## src/rtl/mmio_axil_bridge_if.sv

```systemverilog
// AXI4-Lite bundle for N_PORTS peripheral channels driven by mmio_axil_bridge.
// Port i occupies [32*i +: 32] of the address/data buses, [3*i +: 3] of the
// prot buses, [4*i +: 4] of wstrb, [2*i +: 2] of the resp buses and bit i of
// every valid/ready vector.
//   master : bridge side (drives addresses, data, valids, rready/bready)
//   slave  : peripheral side (drives readies, read data, responses)
interface mmio_axil_bridge_if #(
  parameter int unsigned N_PORTS = 2
) ();
  logic [N_PORTS*32-1:0] m_araddr;
  logic [N_PORTS*3-1:0]  m_arprot;
  logic [N_PORTS-1:0]    m_arvalid;
  logic [N_PORTS-1:0]    m_arready;
  logic [N_PORTS*32-1:0] m_rdata;
  logic [N_PORTS*2-1:0]  m_rresp;
  logic [N_PORTS-1:0]    m_rvalid;
  logic [N_PORTS-1:0]    m_rready;
  logic [N_PORTS*32-1:0] m_awaddr;
  logic [N_PORTS*3-1:0]  m_awprot;
  logic [N_PORTS-1:0]    m_awvalid;
  logic [N_PORTS-1:0]    m_awready;
  logic [N_PORTS*32-1:0] m_wdata;
  logic [N_PORTS*4-1:0]  m_wstrb;
  logic [N_PORTS-1:0]    m_wvalid;
  logic [N_PORTS-1:0]    m_wready;
  logic [N_PORTS*2-1:0]  m_bresp;
  logic [N_PORTS-1:0]    m_bvalid;
  logic [N_PORTS-1:0]    m_bready;

  modport master (
    output m_araddr, m_arprot, m_arvalid, input m_arready,
    input  m_rdata, m_rresp, m_rvalid, output m_rready,
    output m_awaddr, m_awprot, m_awvalid, input m_awready,
    output m_wdata, m_wstrb, m_wvalid, input m_wready,
    input  m_bresp, m_bvalid, output m_bready
  );

  modport slave (
    input  m_araddr, m_arprot, m_arvalid, output m_arready,
    output m_rdata, m_rresp, m_rvalid, input m_rready,
    input  m_awaddr, m_awprot, m_awvalid, output m_awready,
    input  m_wdata, m_wstrb, m_wvalid, output m_wready,
    output m_bresp, m_bvalid, input m_bready
  );
endinterface

```

## src/rtl/mmio_axil_bridge.sv

```systemverilog
// Bridge from the core's single-outstanding MMIO request port to N_PORTS
// AXI4-Lite master channels. The channel is picked by
// req_addr[SEL_LSB +: SEL_W]; select values >= N_PORTS answer with an error.
// Every AXI handshake wait is bounded by TIMEOUT cycles.
// Ports:
//   clk, rstn            clock, synchronous active-low reset
//   req_valid/req_ready  request handshake (ready only while idle)
//   req_we, req_addr, req_wdata, req_wstrb   request payload
//   resp_valid           one-cycle response pulse
//   resp_rdata, resp_err read data (0 on writes/errors), error flag
//   axi                  AXI4-Lite master bundle, one channel per port
module mmio_axil_bridge #(
  parameter int unsigned N_PORTS = 2,
  parameter int unsigned SEL_LSB = 16,
  parameter int unsigned SEL_W   = 3,
  parameter int unsigned TIMEOUT = 1023
) (
  input  logic        clk,
  input  logic        rstn,
  input  logic        req_valid,
  output logic        req_ready,
  input  logic        req_we,
  input  logic [31:0] req_addr,
  input  logic [31:0] req_wdata,
  input  logic [3:0]  req_wstrb,
  output logic        resp_valid,
  output logic [31:0] resp_rdata,
  output logic        resp_err,
  mmio_axil_bridge_if.master axi
);

  localparam int unsigned CNT_W = (TIMEOUT < 2) ? 1 : $clog2(TIMEOUT);

  typedef enum logic [2:0] {IDLE, RADDR, RDATA, WRITE, WRESP, RESP} state_t;

  state_t             state;
  logic [31:0]        addr_q;
  logic [31:0]        wdata_q;
  logic [3:0]         wstrb_q;
  logic [N_PORTS-1:0] sel_oh;
  logic [N_PORTS-1:0] arvalid_q, rready_q, awvalid_q, wvalid_q, bready_q;
  logic [CNT_W-1:0]   cnt;

  logic [SEL_W-1:0]   req_sel;
  logic [N_PORTS-1:0] req_oh;
  logic               req_unmapped;
  logic [31:0]        rdata_mux;
  logic [1:0]         rresp_mux, bresp_mux;
  logic               arready_hit, rvalid_hit, aw_hs, w_hs, bvalid_hit;
  logic               aw_pend, w_pend, tmo, abort_now;

  // Buses carry the latched request on every port; only the selected port
  // ever sees a valid or ready, so the others are don't-care.
  assign axi.m_araddr  = {N_PORTS{addr_q}};
  assign axi.m_awaddr  = {N_PORTS{addr_q}};
  assign axi.m_wdata   = {N_PORTS{wdata_q}};
  assign axi.m_wstrb   = {N_PORTS{wstrb_q}};
  assign axi.m_arprot  = '0;
  assign axi.m_awprot  = '0;
  assign axi.m_arvalid = arvalid_q;
  assign axi.m_rready  = rready_q;
  assign axi.m_awvalid = awvalid_q;
  assign axi.m_wvalid  = wvalid_q;
  assign axi.m_bready  = bready_q;

  always_comb begin
    req_sel = req_addr[SEL_LSB +: SEL_W];
    req_oh  = '0;
    for (int unsigned i = 0; i < N_PORTS; i++) begin
      if (32'(req_sel) == i) req_oh[i] = 1'b1;
    end
  end

  assign req_unmapped = (32'(req_sel) >= N_PORTS);

  always_comb begin
    rdata_mux = '0;
    rresp_mux = '0;
    bresp_mux = '0;
    for (int unsigned i = 0; i < N_PORTS; i++) begin
      if (sel_oh[i]) begin
        rdata_mux = rdata_mux | axi.m_rdata[32*i +: 32];
        rresp_mux = rresp_mux | axi.m_rresp[2*i +: 2];
        bresp_mux = bresp_mux | axi.m_bresp[2*i +: 2];
      end
    end
  end

  // Handshakes only count on the channel currently being driven.
  assign arready_hit = |(arvalid_q & axi.m_arready);
  assign rvalid_hit  = |(rready_q  & axi.m_rvalid);
  assign aw_hs       = |(awvalid_q & axi.m_awready);
  assign w_hs        = |(wvalid_q  & axi.m_wready);
  assign bvalid_hit  = |(bready_q  & axi.m_bvalid);
  assign aw_pend     = (|awvalid_q) && !aw_hs;
  assign w_pend      = (|wvalid_q)  && !w_hs;

  // cnt counts completed wait cycles; the TIMEOUT-th wait without progress aborts.
  assign tmo = (cnt == CNT_W'(TIMEOUT - 1));

  always_comb begin
    abort_now = 1'b0;
    if (tmo) begin
      case (state)
        RADDR:   abort_now = !arready_hit;
        RDATA:   abort_now = !rvalid_hit;
        WRITE:   abort_now = !aw_hs && !w_hs;
        WRESP:   abort_now = !bvalid_hit;
        default: abort_now = 1'b0;
      endcase
    end
  end

  always_ff @(posedge clk) begin
    if (!rstn) begin
      state      <= IDLE;
      req_ready  <= 1'b1;
      resp_valid <= 1'b0;
      resp_err   <= 1'b0;
      resp_rdata <= '0;
      addr_q     <= '0;
      wdata_q    <= '0;
      wstrb_q    <= '0;
      sel_oh     <= '0;
      arvalid_q  <= '0;
      rready_q   <= '0;
      awvalid_q  <= '0;
      wvalid_q   <= '0;
      bready_q   <= '0;
      cnt        <= '0;
    end else begin
      case (state)
        IDLE: begin
          if (req_valid) begin
            addr_q    <= req_addr;
            wdata_q   <= req_wdata;
            wstrb_q   <= req_wstrb;
            sel_oh    <= req_oh;
            cnt       <= '0;
            req_ready <= 1'b0;
            if (req_unmapped) begin
              state      <= RESP;
              resp_valid <= 1'b1;
              resp_err   <= 1'b1;
              resp_rdata <= '0;
            end else if (req_we) begin
              state     <= WRITE;
              awvalid_q <= req_oh;
              wvalid_q  <= req_oh;
            end else begin
              state     <= RADDR;
              arvalid_q <= req_oh;
            end
          end
        end
        RADDR: begin
          if (arready_hit) begin
            arvalid_q <= '0;
            rready_q  <= sel_oh;
            cnt       <= '0;
            state     <= RDATA;
          end else begin
            cnt <= cnt + 1'b1;
          end
        end
        RDATA: begin
          if (rvalid_hit) begin
            rready_q   <= '0;
            resp_err   <= |rresp_mux;
            resp_rdata <= (rresp_mux == 2'b00) ? rdata_mux : '0;
            resp_valid <= 1'b1;
            state      <= RESP;
          end else begin
            cnt <= cnt + 1'b1;
          end
        end
        WRITE: begin
          // AW and W retire independently; each handshake restarts the wait.
          if (aw_hs) awvalid_q <= '0;
          if (w_hs)  wvalid_q  <= '0;
          if (!aw_pend && !w_pend) begin
            bready_q <= sel_oh;
            cnt      <= '0;
            state    <= WRESP;
          end else if (aw_hs || w_hs) begin
            cnt <= '0;
          end else begin
            cnt <= cnt + 1'b1;
          end
        end
        WRESP: begin
          if (bvalid_hit) begin
            bready_q   <= '0;
            resp_err   <= |bresp_mux;
            resp_rdata <= '0;
            resp_valid <= 1'b1;
            state      <= RESP;
          end else begin
            cnt <= cnt + 1'b1;
          end
        end
        RESP: begin
          resp_valid <= 1'b0;
          resp_err   <= 1'b0;
          resp_rdata <= '0;
          req_ready  <= 1'b1;
          state      <= IDLE;
        end
        default: state <= IDLE;
      endcase

      // Timeout overrides whatever the waiting state would have done.
      if (abort_now) begin
        arvalid_q  <= '0;
        rready_q   <= '0;
        awvalid_q  <= '0;
        wvalid_q   <= '0;
        bready_q   <= '0;
        resp_valid <= 1'b1;
        resp_err   <= 1'b1;
        resp_rdata <= '0;
        state      <= RESP;
      end
    end
  end

endmodule
```

## src/flat_wrapper.sv

```systemverilog
// flat-port wrapper written by rule: the top's interface ports become plain ports
module mmio_axil_bridge_flat 
#(
  parameter int unsigned N_PORTS = 2,
  parameter int unsigned SEL_LSB = 16,
  parameter int unsigned SEL_W   = 3,
  parameter int unsigned TIMEOUT = 1023
)
  (clk, rstn, req_valid, req_ready, req_we, req_addr, req_wdata, req_wstrb, resp_valid, resp_rdata, resp_err, axi_m_araddr, axi_m_arprot, axi_m_arvalid, axi_m_arready, axi_m_rdata, axi_m_rresp, axi_m_rvalid, axi_m_rready, axi_m_awaddr, axi_m_awprot, axi_m_awvalid, axi_m_awready, axi_m_wdata, axi_m_wstrb, axi_m_wvalid, axi_m_wready, axi_m_bresp, axi_m_bvalid, axi_m_bready);
  mmio_axil_bridge_if #(.N_PORTS(N_PORTS)) axi_i ();
  input  logic clk;
  input  logic rstn;
  input  logic req_valid;
  output logic req_ready;
  input  logic req_we;
  input  logic [31:0] req_addr;
  input  logic [31:0] req_wdata;
  input  logic [3:0] req_wstrb;
  output logic resp_valid;
  output logic [31:0] resp_rdata;
  output logic resp_err;
  output wire logic [$bits(axi_i.m_araddr)-1:0] axi_m_araddr;
  output wire logic [$bits(axi_i.m_arprot)-1:0] axi_m_arprot;
  output wire logic [$bits(axi_i.m_arvalid)-1:0] axi_m_arvalid;
  input wire logic [$bits(axi_i.m_arready)-1:0] axi_m_arready;
  input wire logic [$bits(axi_i.m_rdata)-1:0] axi_m_rdata;
  input wire logic [$bits(axi_i.m_rresp)-1:0] axi_m_rresp;
  input wire logic [$bits(axi_i.m_rvalid)-1:0] axi_m_rvalid;
  output wire logic [$bits(axi_i.m_rready)-1:0] axi_m_rready;
  output wire logic [$bits(axi_i.m_awaddr)-1:0] axi_m_awaddr;
  output wire logic [$bits(axi_i.m_awprot)-1:0] axi_m_awprot;
  output wire logic [$bits(axi_i.m_awvalid)-1:0] axi_m_awvalid;
  input wire logic [$bits(axi_i.m_awready)-1:0] axi_m_awready;
  output wire logic [$bits(axi_i.m_wdata)-1:0] axi_m_wdata;
  output wire logic [$bits(axi_i.m_wstrb)-1:0] axi_m_wstrb;
  output wire logic [$bits(axi_i.m_wvalid)-1:0] axi_m_wvalid;
  input wire logic [$bits(axi_i.m_wready)-1:0] axi_m_wready;
  input wire logic [$bits(axi_i.m_bresp)-1:0] axi_m_bresp;
  input wire logic [$bits(axi_i.m_bvalid)-1:0] axi_m_bvalid;
  output wire logic [$bits(axi_i.m_bready)-1:0] axi_m_bready;
  assign axi_m_araddr = axi_i.m_araddr;
  assign axi_m_arprot = axi_i.m_arprot;
  assign axi_m_arvalid = axi_i.m_arvalid;
  assign axi_i.m_arready = axi_m_arready;
  assign axi_i.m_rdata = axi_m_rdata;
  assign axi_i.m_rresp = axi_m_rresp;
  assign axi_i.m_rvalid = axi_m_rvalid;
  assign axi_m_rready = axi_i.m_rready;
  assign axi_m_awaddr = axi_i.m_awaddr;
  assign axi_m_awprot = axi_i.m_awprot;
  assign axi_m_awvalid = axi_i.m_awvalid;
  assign axi_i.m_awready = axi_m_awready;
  assign axi_m_wdata = axi_i.m_wdata;
  assign axi_m_wstrb = axi_i.m_wstrb;
  assign axi_m_wvalid = axi_i.m_wvalid;
  assign axi_i.m_wready = axi_m_wready;
  assign axi_i.m_bresp = axi_m_bresp;
  assign axi_i.m_bvalid = axi_m_bvalid;
  assign axi_m_bready = axi_i.m_bready;
  mmio_axil_bridge #(.N_PORTS(N_PORTS), .SEL_LSB(SEL_LSB), .SEL_W(SEL_W), .TIMEOUT(TIMEOUT)) u_core (.clk(clk), .rstn(rstn), .req_valid(req_valid), .req_ready(req_ready), .req_we(req_we), .req_addr(req_addr), .req_wdata(req_wdata), .req_wstrb(req_wstrb), .resp_valid(resp_valid), .resp_rdata(resp_rdata), .resp_err(resp_err), .axi(axi_i));
endmodule
```

## config.mk

```make
export PLATFORM = ihp-sg13g2
export DESIGN_NAME = mmio_axil_bridge_flat
export DESIGN_NICKNAME = d
export VERILOG_FILES = /design/src/rtl/mmio_axil_bridge_if.sv /design/src/rtl/mmio_axil_bridge.sv /design/src/flat_wrapper.sv
export SDC_FILE = /design/constraint.sdc
export NUM_CORES = 1
export LEC_CHECK = 0
export ABC_AREA = 1
export BUFFER_PORTS_ARGS = -buffer_cell sg13g2_buf_2
export CORE_MARGIN = 30
export CORE_UTILIZATION = 40
export CTS_BUF_LIST = sg13g2_buf_8
export DETAILED_ROUTE_END_ITERATION = 12
export PLACE_DENSITY = 0.83
export SLEW_MARGIN = 20
export SYNTH_ARGS = -nofsm -noshare
export SYNTH_HDL_FRONTEND = slang
export SYNTH_SLANG_ARGS = --single-unit
```

## constraint.sdc

```tcl
create_clock -name clk -period 3.8 [get_ports clk]
set_clock_uncertainty 0.05 [all_clocks]
set_input_delay 0.57 -clock clk [delete_from_list [all_inputs] [get_ports clk]]
set_output_delay 0.57 -clock clk [all_outputs]
set_load 0.005 [all_outputs]
```

==> impl_metrics.yaml, run 1 <==
status:
  status: "finished, violations left"
  failed_checks: "fanout limit"
layout:
  drive_gt1_share_pct: 34.4
  finalNonFillerCells: 1388
  nFillCells: 1799
  nets: 1544
  syn_to_final_growth_pct: 34.6
  diodes: 0
clock_tree:
  cts_setup_buffers: 0
  cts_buffer_depth: 3
  clk_latency_ps: 300
  clock-sinks: 128
  cts-resized-gates: 0
  cts_hold_buf: 0
  path_clk_slew_ps: 20
  cts_tree: "done"
  h-tree-depth: 5
  cts_made_buffers: 49
  cts-root-buf: "buf_8"
setup_path:
  timing.rr.end: "u_core.resp_rdata[23]"
  ff2ff_path_depth: 11
  crit_path_start: "u_core.state[1]"
  reg2reg_from: "u_core.state[1]"
  startpoint_type: "flip-flop"
  critPathCaptureType: "flip-flop"
  worstPathRequired_ps: 3920
  cp-endpoint: "u_core.resp_rdata[23]"
  r2r_setup_slack_ps: 1950
  worst-endpoint-arrival_ps: 1960
  critPathKind: "reg2reg"
  worstPathMaxFanout: 8
sta:
  fin_crit_sh_pct: 48.6
  worstMarginPinSlew_ps: 378
  rsz0062_at_grt: "false"
  tns_ps: 0
  finalHoldViolCount: 0
  max_clock_freq_ghz: 0.542
  slew_headroom_pct: 84.9
  drv_fanout: 1
  fin_crit_ps: 1850
  setup_viol: 0
  drv_slew: 0
  setup_slack_ps: 1950
floorplan:
  initial_core_util_pct: 40.8
  dieHeight_um: 241
  die_w_um: 241
  ios: 411
  placeableCoreArea_um2: 32000
  nWellTaps: 0
  dieArea_um2: 57800
  rows: 47
grt:
  grt_max_degree: 17
  overflow: 0
  antenna_found_initial: 0
  grtUsageTotal_pct: 9.04
  grt_pass1_vias: 7015
  grt_pass1_wl_mm: 57.1
synth:
  synthesis.area_um2: 13000
  synth.avg_cell_area_um2: 14.0
  ys_seq_area_share_pct: 48.1
  netlist_instances: 932
  ys_warn_count: 1
  synth_area_leaders: "dfrbpq_1, o21ai_1, buf_1"
  yosys-top-cells-count: "buf_1, o21ai_1, dfrbpq_1"
  synthFlopType: "dfrbpq_1"
  yosysMostFrequentCell: "buf_1"
  synth.distinct_cells: 31
  yosys.area.top_type_share_pct: 48.1
  ys_ff_latch: 128
  yosysTopAreaCell: "dfrbpq_1"
flow_run:
  maxCapViolCount: 0
route:
  ant_nets: 0
  drc: 0
  wl_mm: 40.9
  wl_per_cell_um: 29.5
  drt-initial-drc-count: 543
  num_vias: 7265
  vias_per_cell: 5.23
  dr.pass1.iters: 5
placed_design:
  place_hpwl_mm: 35.2
  place_congestion: 0.620
  dp_cells: 1339
  dp_slack_ps: 1700
  numPortBuffers: 398
pwr:
  p_per_area_nw_per_um2: 297
  ir_worst_vdd_mv: 3.66
  power.total_mw: 5.20
  leakagePower_nw: 1010
worst_hold_path:
  holdCritPathClass: "reg2reg"
state kept, by name, indices dropped and copies added, names as in the netlist, 2 cells and up:
signal and cells:
u_core.addr_q 32, u_core.resp_rdata 32, u_core.wdata_q 32, u_core.cnt 10, u_core.wstrb_q 4, u_core.state 3
u_core.axi.m_arvalid 2, u_core.axi.m_awvalid 2, u_core.axi.m_bready 2, u_core.axi.m_rready 2, u_core.axi.m_wvalid 2, u_core.sel_oh 2
routing by layer:
metal | global-route usage [%] | wire (µm)
Metal3 | 12.0 | 15100
Metal2 | 25.5 | 24200
Metal4 | 0.180 | 1650
Metal5 | 0 | 0
critical path, stage by stage, from the launching register on:
cell and delay (ps):
dfrbpq_1 280, nand3_1 280, inv_4 80, nand2b_2 60
nand2b_1 110, nand2_2 60, nand2_2 80, nand2_2 90
buf_1 140, buf_1 190, buf_1 230, a21oi_1 70
how the worst min path moves through the flow:
stage / depth (start not counted) / from / end
floorplan: 2 / u_core.resp_valid / u_core.resp_valid
global placement: 2 / u_core.resp_valid / u_core.resp_valid
detailed placement: 2 / u_core.resp_valid / u_core.resp_valid
CTS: 2 / u_core.resp_rdata[8] / u_core.resp_rdata[8]
global route: 2 / u_core.resp_rdata[21] / u_core.resp_rdata[21]
finish: 2 / u_core.resp_rdata[3] / u_core.resp_rdata[3]
power breakdown:
group	total [mW]	internal, mW	switching (mW)
Clock	1.39	0.941	0.445
Sequential	2.38	2.19	0.196
Combinational	1.43	0.580	0.854
Total	5.20	3.71	1.50
layout make-up:
cell class	instances	area, µm²	area share [%]
Sequential cell	128	6270	35.7
Multi-Input combinational cell	475	4260	24.3
Timing Repair Buffer	467	4110	23.4
Clock buffer	49	1160	6.59
Tie cell	140	1020	5.79
Inverter	129	724	4.13
cells by family after synthesis:
group	Yosys count	synth area share [%]
buffers and inverters	327	19.1
xor gates and xnor gates	8	0.891
other	2	0.111
AOI/OAI and AO/OA	279	19.9
DFF	128	48.1
and+or+nand+nor	188	11.9
per-stage QoR:
| step | instance area, µm² | hold WS [ps] | utilization [%] |
|---|---|---|---|
| floorplan | 14000 | 228 | - |
| global placement | 16400 | 240 | 51.2 |
| detailed placement | 16400 | 245 | 51.2 |
| CTS | 17500 | 252 | 54.9 |
| global route | 17500 | 273 | 54.9 |
| finish | 17500 | 251 | 54.9 |
cells in the final DEF (no fill, tap or decap):
cell type and count:
nand2b_1 4, tiehi 128, nor2_2 4, buf_1 69, nor4_1 1, tielo 12
xor2_1 2, nand2b_2 1, nand2_1 82, a21oi_2 12, inv_2 2, nand3b_1 1
inv_1 125, nand2_2 8, buf_8 49, inv_4 1, dfrbpq_1 128, o21ai_1 148
a21oi_1 118, nor3_1 5, nor3_2 1, nor2b_1 2, xnor2_1 6, buf_2 398
nor2_1 29, nand4_1 2, nand3_1 48, a21o_1 1, inv_8 1
Note: power is estimated with default switching activity, not from simulation.
==> inputs of run 2 (changes only) <==
==> constraint.sdc (replaced) <==
create_clock -name clk -period 1.9 [get_ports clk]
set_clock_uncertainty 0.05 [all_clocks]
set_input_delay 0.285 -clock clk [delete_from_list [all_inputs] [get_ports clk]]
set_output_delay 0.285 -clock clk [all_outputs]
set_load 0.005 [all_outputs]
==> impl_metrics.yaml, run 2 (same netlist as run 1, synthesis figures left out) <==
status:
  status: "finished, violations left"
  failed_checks: "fanout limit"
clock_tree:
  cts-resized-gates: 0
  path_clk_slew_ps: 30
  h-tree-depth: 5
  cts_setup_buffers: 0
  cts_buffer_depth: 3
  cts_made_buffers: 49
  cts_hold_buf: 0
  clock-sinks: 128
  clk_latency_ps: 300
  cts-root-buf: "buf_8"
  cts_tree: "done"
floorplan:
  die_w_um: 241
  initial_core_util_pct: 40.8
  dieArea_um2: 57800
  dieHeight_um: 241
  rows: 47
  placeableCoreArea_um2: 32000
  ios: 411
  nWellTaps: 0
layout:
  diodes: 0
  nFillCells: 1816
  layout_commonest_cell: "buf_2"
  nets: 1551
  drive_gt1_share_pct: 34.7
  post-route-util_pct: 55.2
  final_cell_mix: "buf_2, o21ai_1, dfrbpq_1, tiehi, inv_1"
  syn_to_final_growth_pct: 35.3
  top_regs: "u_core.addr_q (32), u_core.resp_rdata (32), u_core.wdata_q (32)"
sta:
  max_clock_freq_ghz: 0.611
  tns_ps: 0
  worstMarginPinSlew_ps: 280
  fin_crit_sh_pct: 86.2
  finalHoldViolCount: 0
  rsz0062_at_grt: "false"
  fin_crit_ps: 1640
  drv_slew: 0
  setup_viol: 0
  drv_fanout: 1
  slew_headroom_pct: 88.8
route:
  drc: 0
  wl_per_cell_um: 29.4
  ant_nets: 0
  wl_mm: 41.0
  drt-initial-drc-count: 519
  vias_per_cell: 5.13
  num_vias: 7162
  dr.pass1.iters: 5
worst_hold_path:
  holdPathEnd: "u_core.wdata_q[17]"
  min_path_cells: 3
  hold_start: "req_wdata[17]"
  holdCritPathClass: "in2reg"
grt:
  grt_max_degree: 17
  overflow: 0
  grtUsageTotal_pct: 9.05
  grt_pass1_wl_mm: 57.3
  grt_pass1_vias: 6972
  antenna_found_initial: 0
placed_design:
  place_hpwl_mm: 35.2
  numPortBuffers: 398
  place_congestion: 0.622
setup_path:
  worstPathRequired_ps: 2020
  worstPathMaxFanout: 8
  r2r_setup_slack_ps: 260
  critPathKind: "reg2reg"
  reg2reg_from: "u_core.state[2]"
  crit_path_start: "u_core.state[2]"
  timing.rr.end: "u_core.resp_rdata[19]"
  critPathCaptureType: "flip-flop"
  startpoint_type: "flip-flop"
  ff2ff_path_depth: 9
  worst-endpoint-arrival_ps: 1760
flow_run:
  maxCapViolCount: 0
pwr:
  p_per_area_nw_per_um2: 593
  ir_worst_vdd_mv: 9.03
  leakagePower_nw: 1010
==> run 2: cell types whose count changed in the layout (fill, tap and decap cells not counted) <==
cell   previous run  this run
buf_2           398       402
buf_8            49        51
buf_4             0         1
==> run 2: layout make-up <==
class / instances / area (µm²) / share of cell area, %
sequential: 128 / 6270 / 35.5
multi-input combinational: 475 / 4260 / 24.2
timing repair buffer: 474 / 4210 / 23.9
clock buffer: 49 / 1160 / 6.55
tie: 140 / 1020 / 5.76
inverter: 129 / 724 / 4.10
==> run 2: report_power, final <==
| group | switching (mW) | internal (mW) |
|---|---|---|
| Clock | 0.894 | 1.88 |
| Sequential | 0.378 | 4.37 |
| Combinational | 1.73 | 1.20 |
| Total | 3.00 | 7.45 |
==> run 2: through the flow <==
step	total power, mW	worst slack, ps	instances	instance area [µm²]	hold WS (ps)
2_1_floorplan	6.40	681	1070	14000	228
3_3_place_gp	7.59	348	1346	16500	232
3_5_place_dp	7.70	289	1346	16500	244
4_1_cts	10.5	287	1395	17600	73.6
5_1_grt	11.0	168	1395	17600	68.6
6_report	10.5	262	1395	17600	101
==> run 2: worst max path at each step <==
stage / to / slack [ps] / depth (start not counted)
2_1_floorplan: u_core.resp_rdata[11] / 680 / 11
3_3_place_gp: u_core.resp_rdata[19] / 350 / 10
3_5_place_dp: u_core.resp_rdata[19] / 290 / 10
4_1_cts: u_core.resp_rdata[19] / 290 / 9
5_1_grt: u_core.resp_rdata[28] / 170 / 9
6_report: u_core.resp_rdata[19] / 260 / 9
==> run 2: worst max-delay path, cell delays in order, from the launching register on <==
cell and delay, ps:
dfrbpq_1 270, nor2_2 120, nand2_2 110, nor2_2 100
nand2b_1 100, buf_1 150, buf_1 200, buf_1 210
o21ai_1 130, a21oi_2 70
==> run 2: routing by layer <==
metal | routed length [µm] | global-route usage, % | vias to the layer above | share of wire [%]
Metal1 | - | - | 3751 | -
Metal5 | 55 | 0 | - | 0.13
Metal3 | 14900 | 11.9 | 208 | 36
Metal2 | 24600 | 25.7 | 3199 | 60
Metal4 | 1450 | 0.0525 | 4 | 3.5
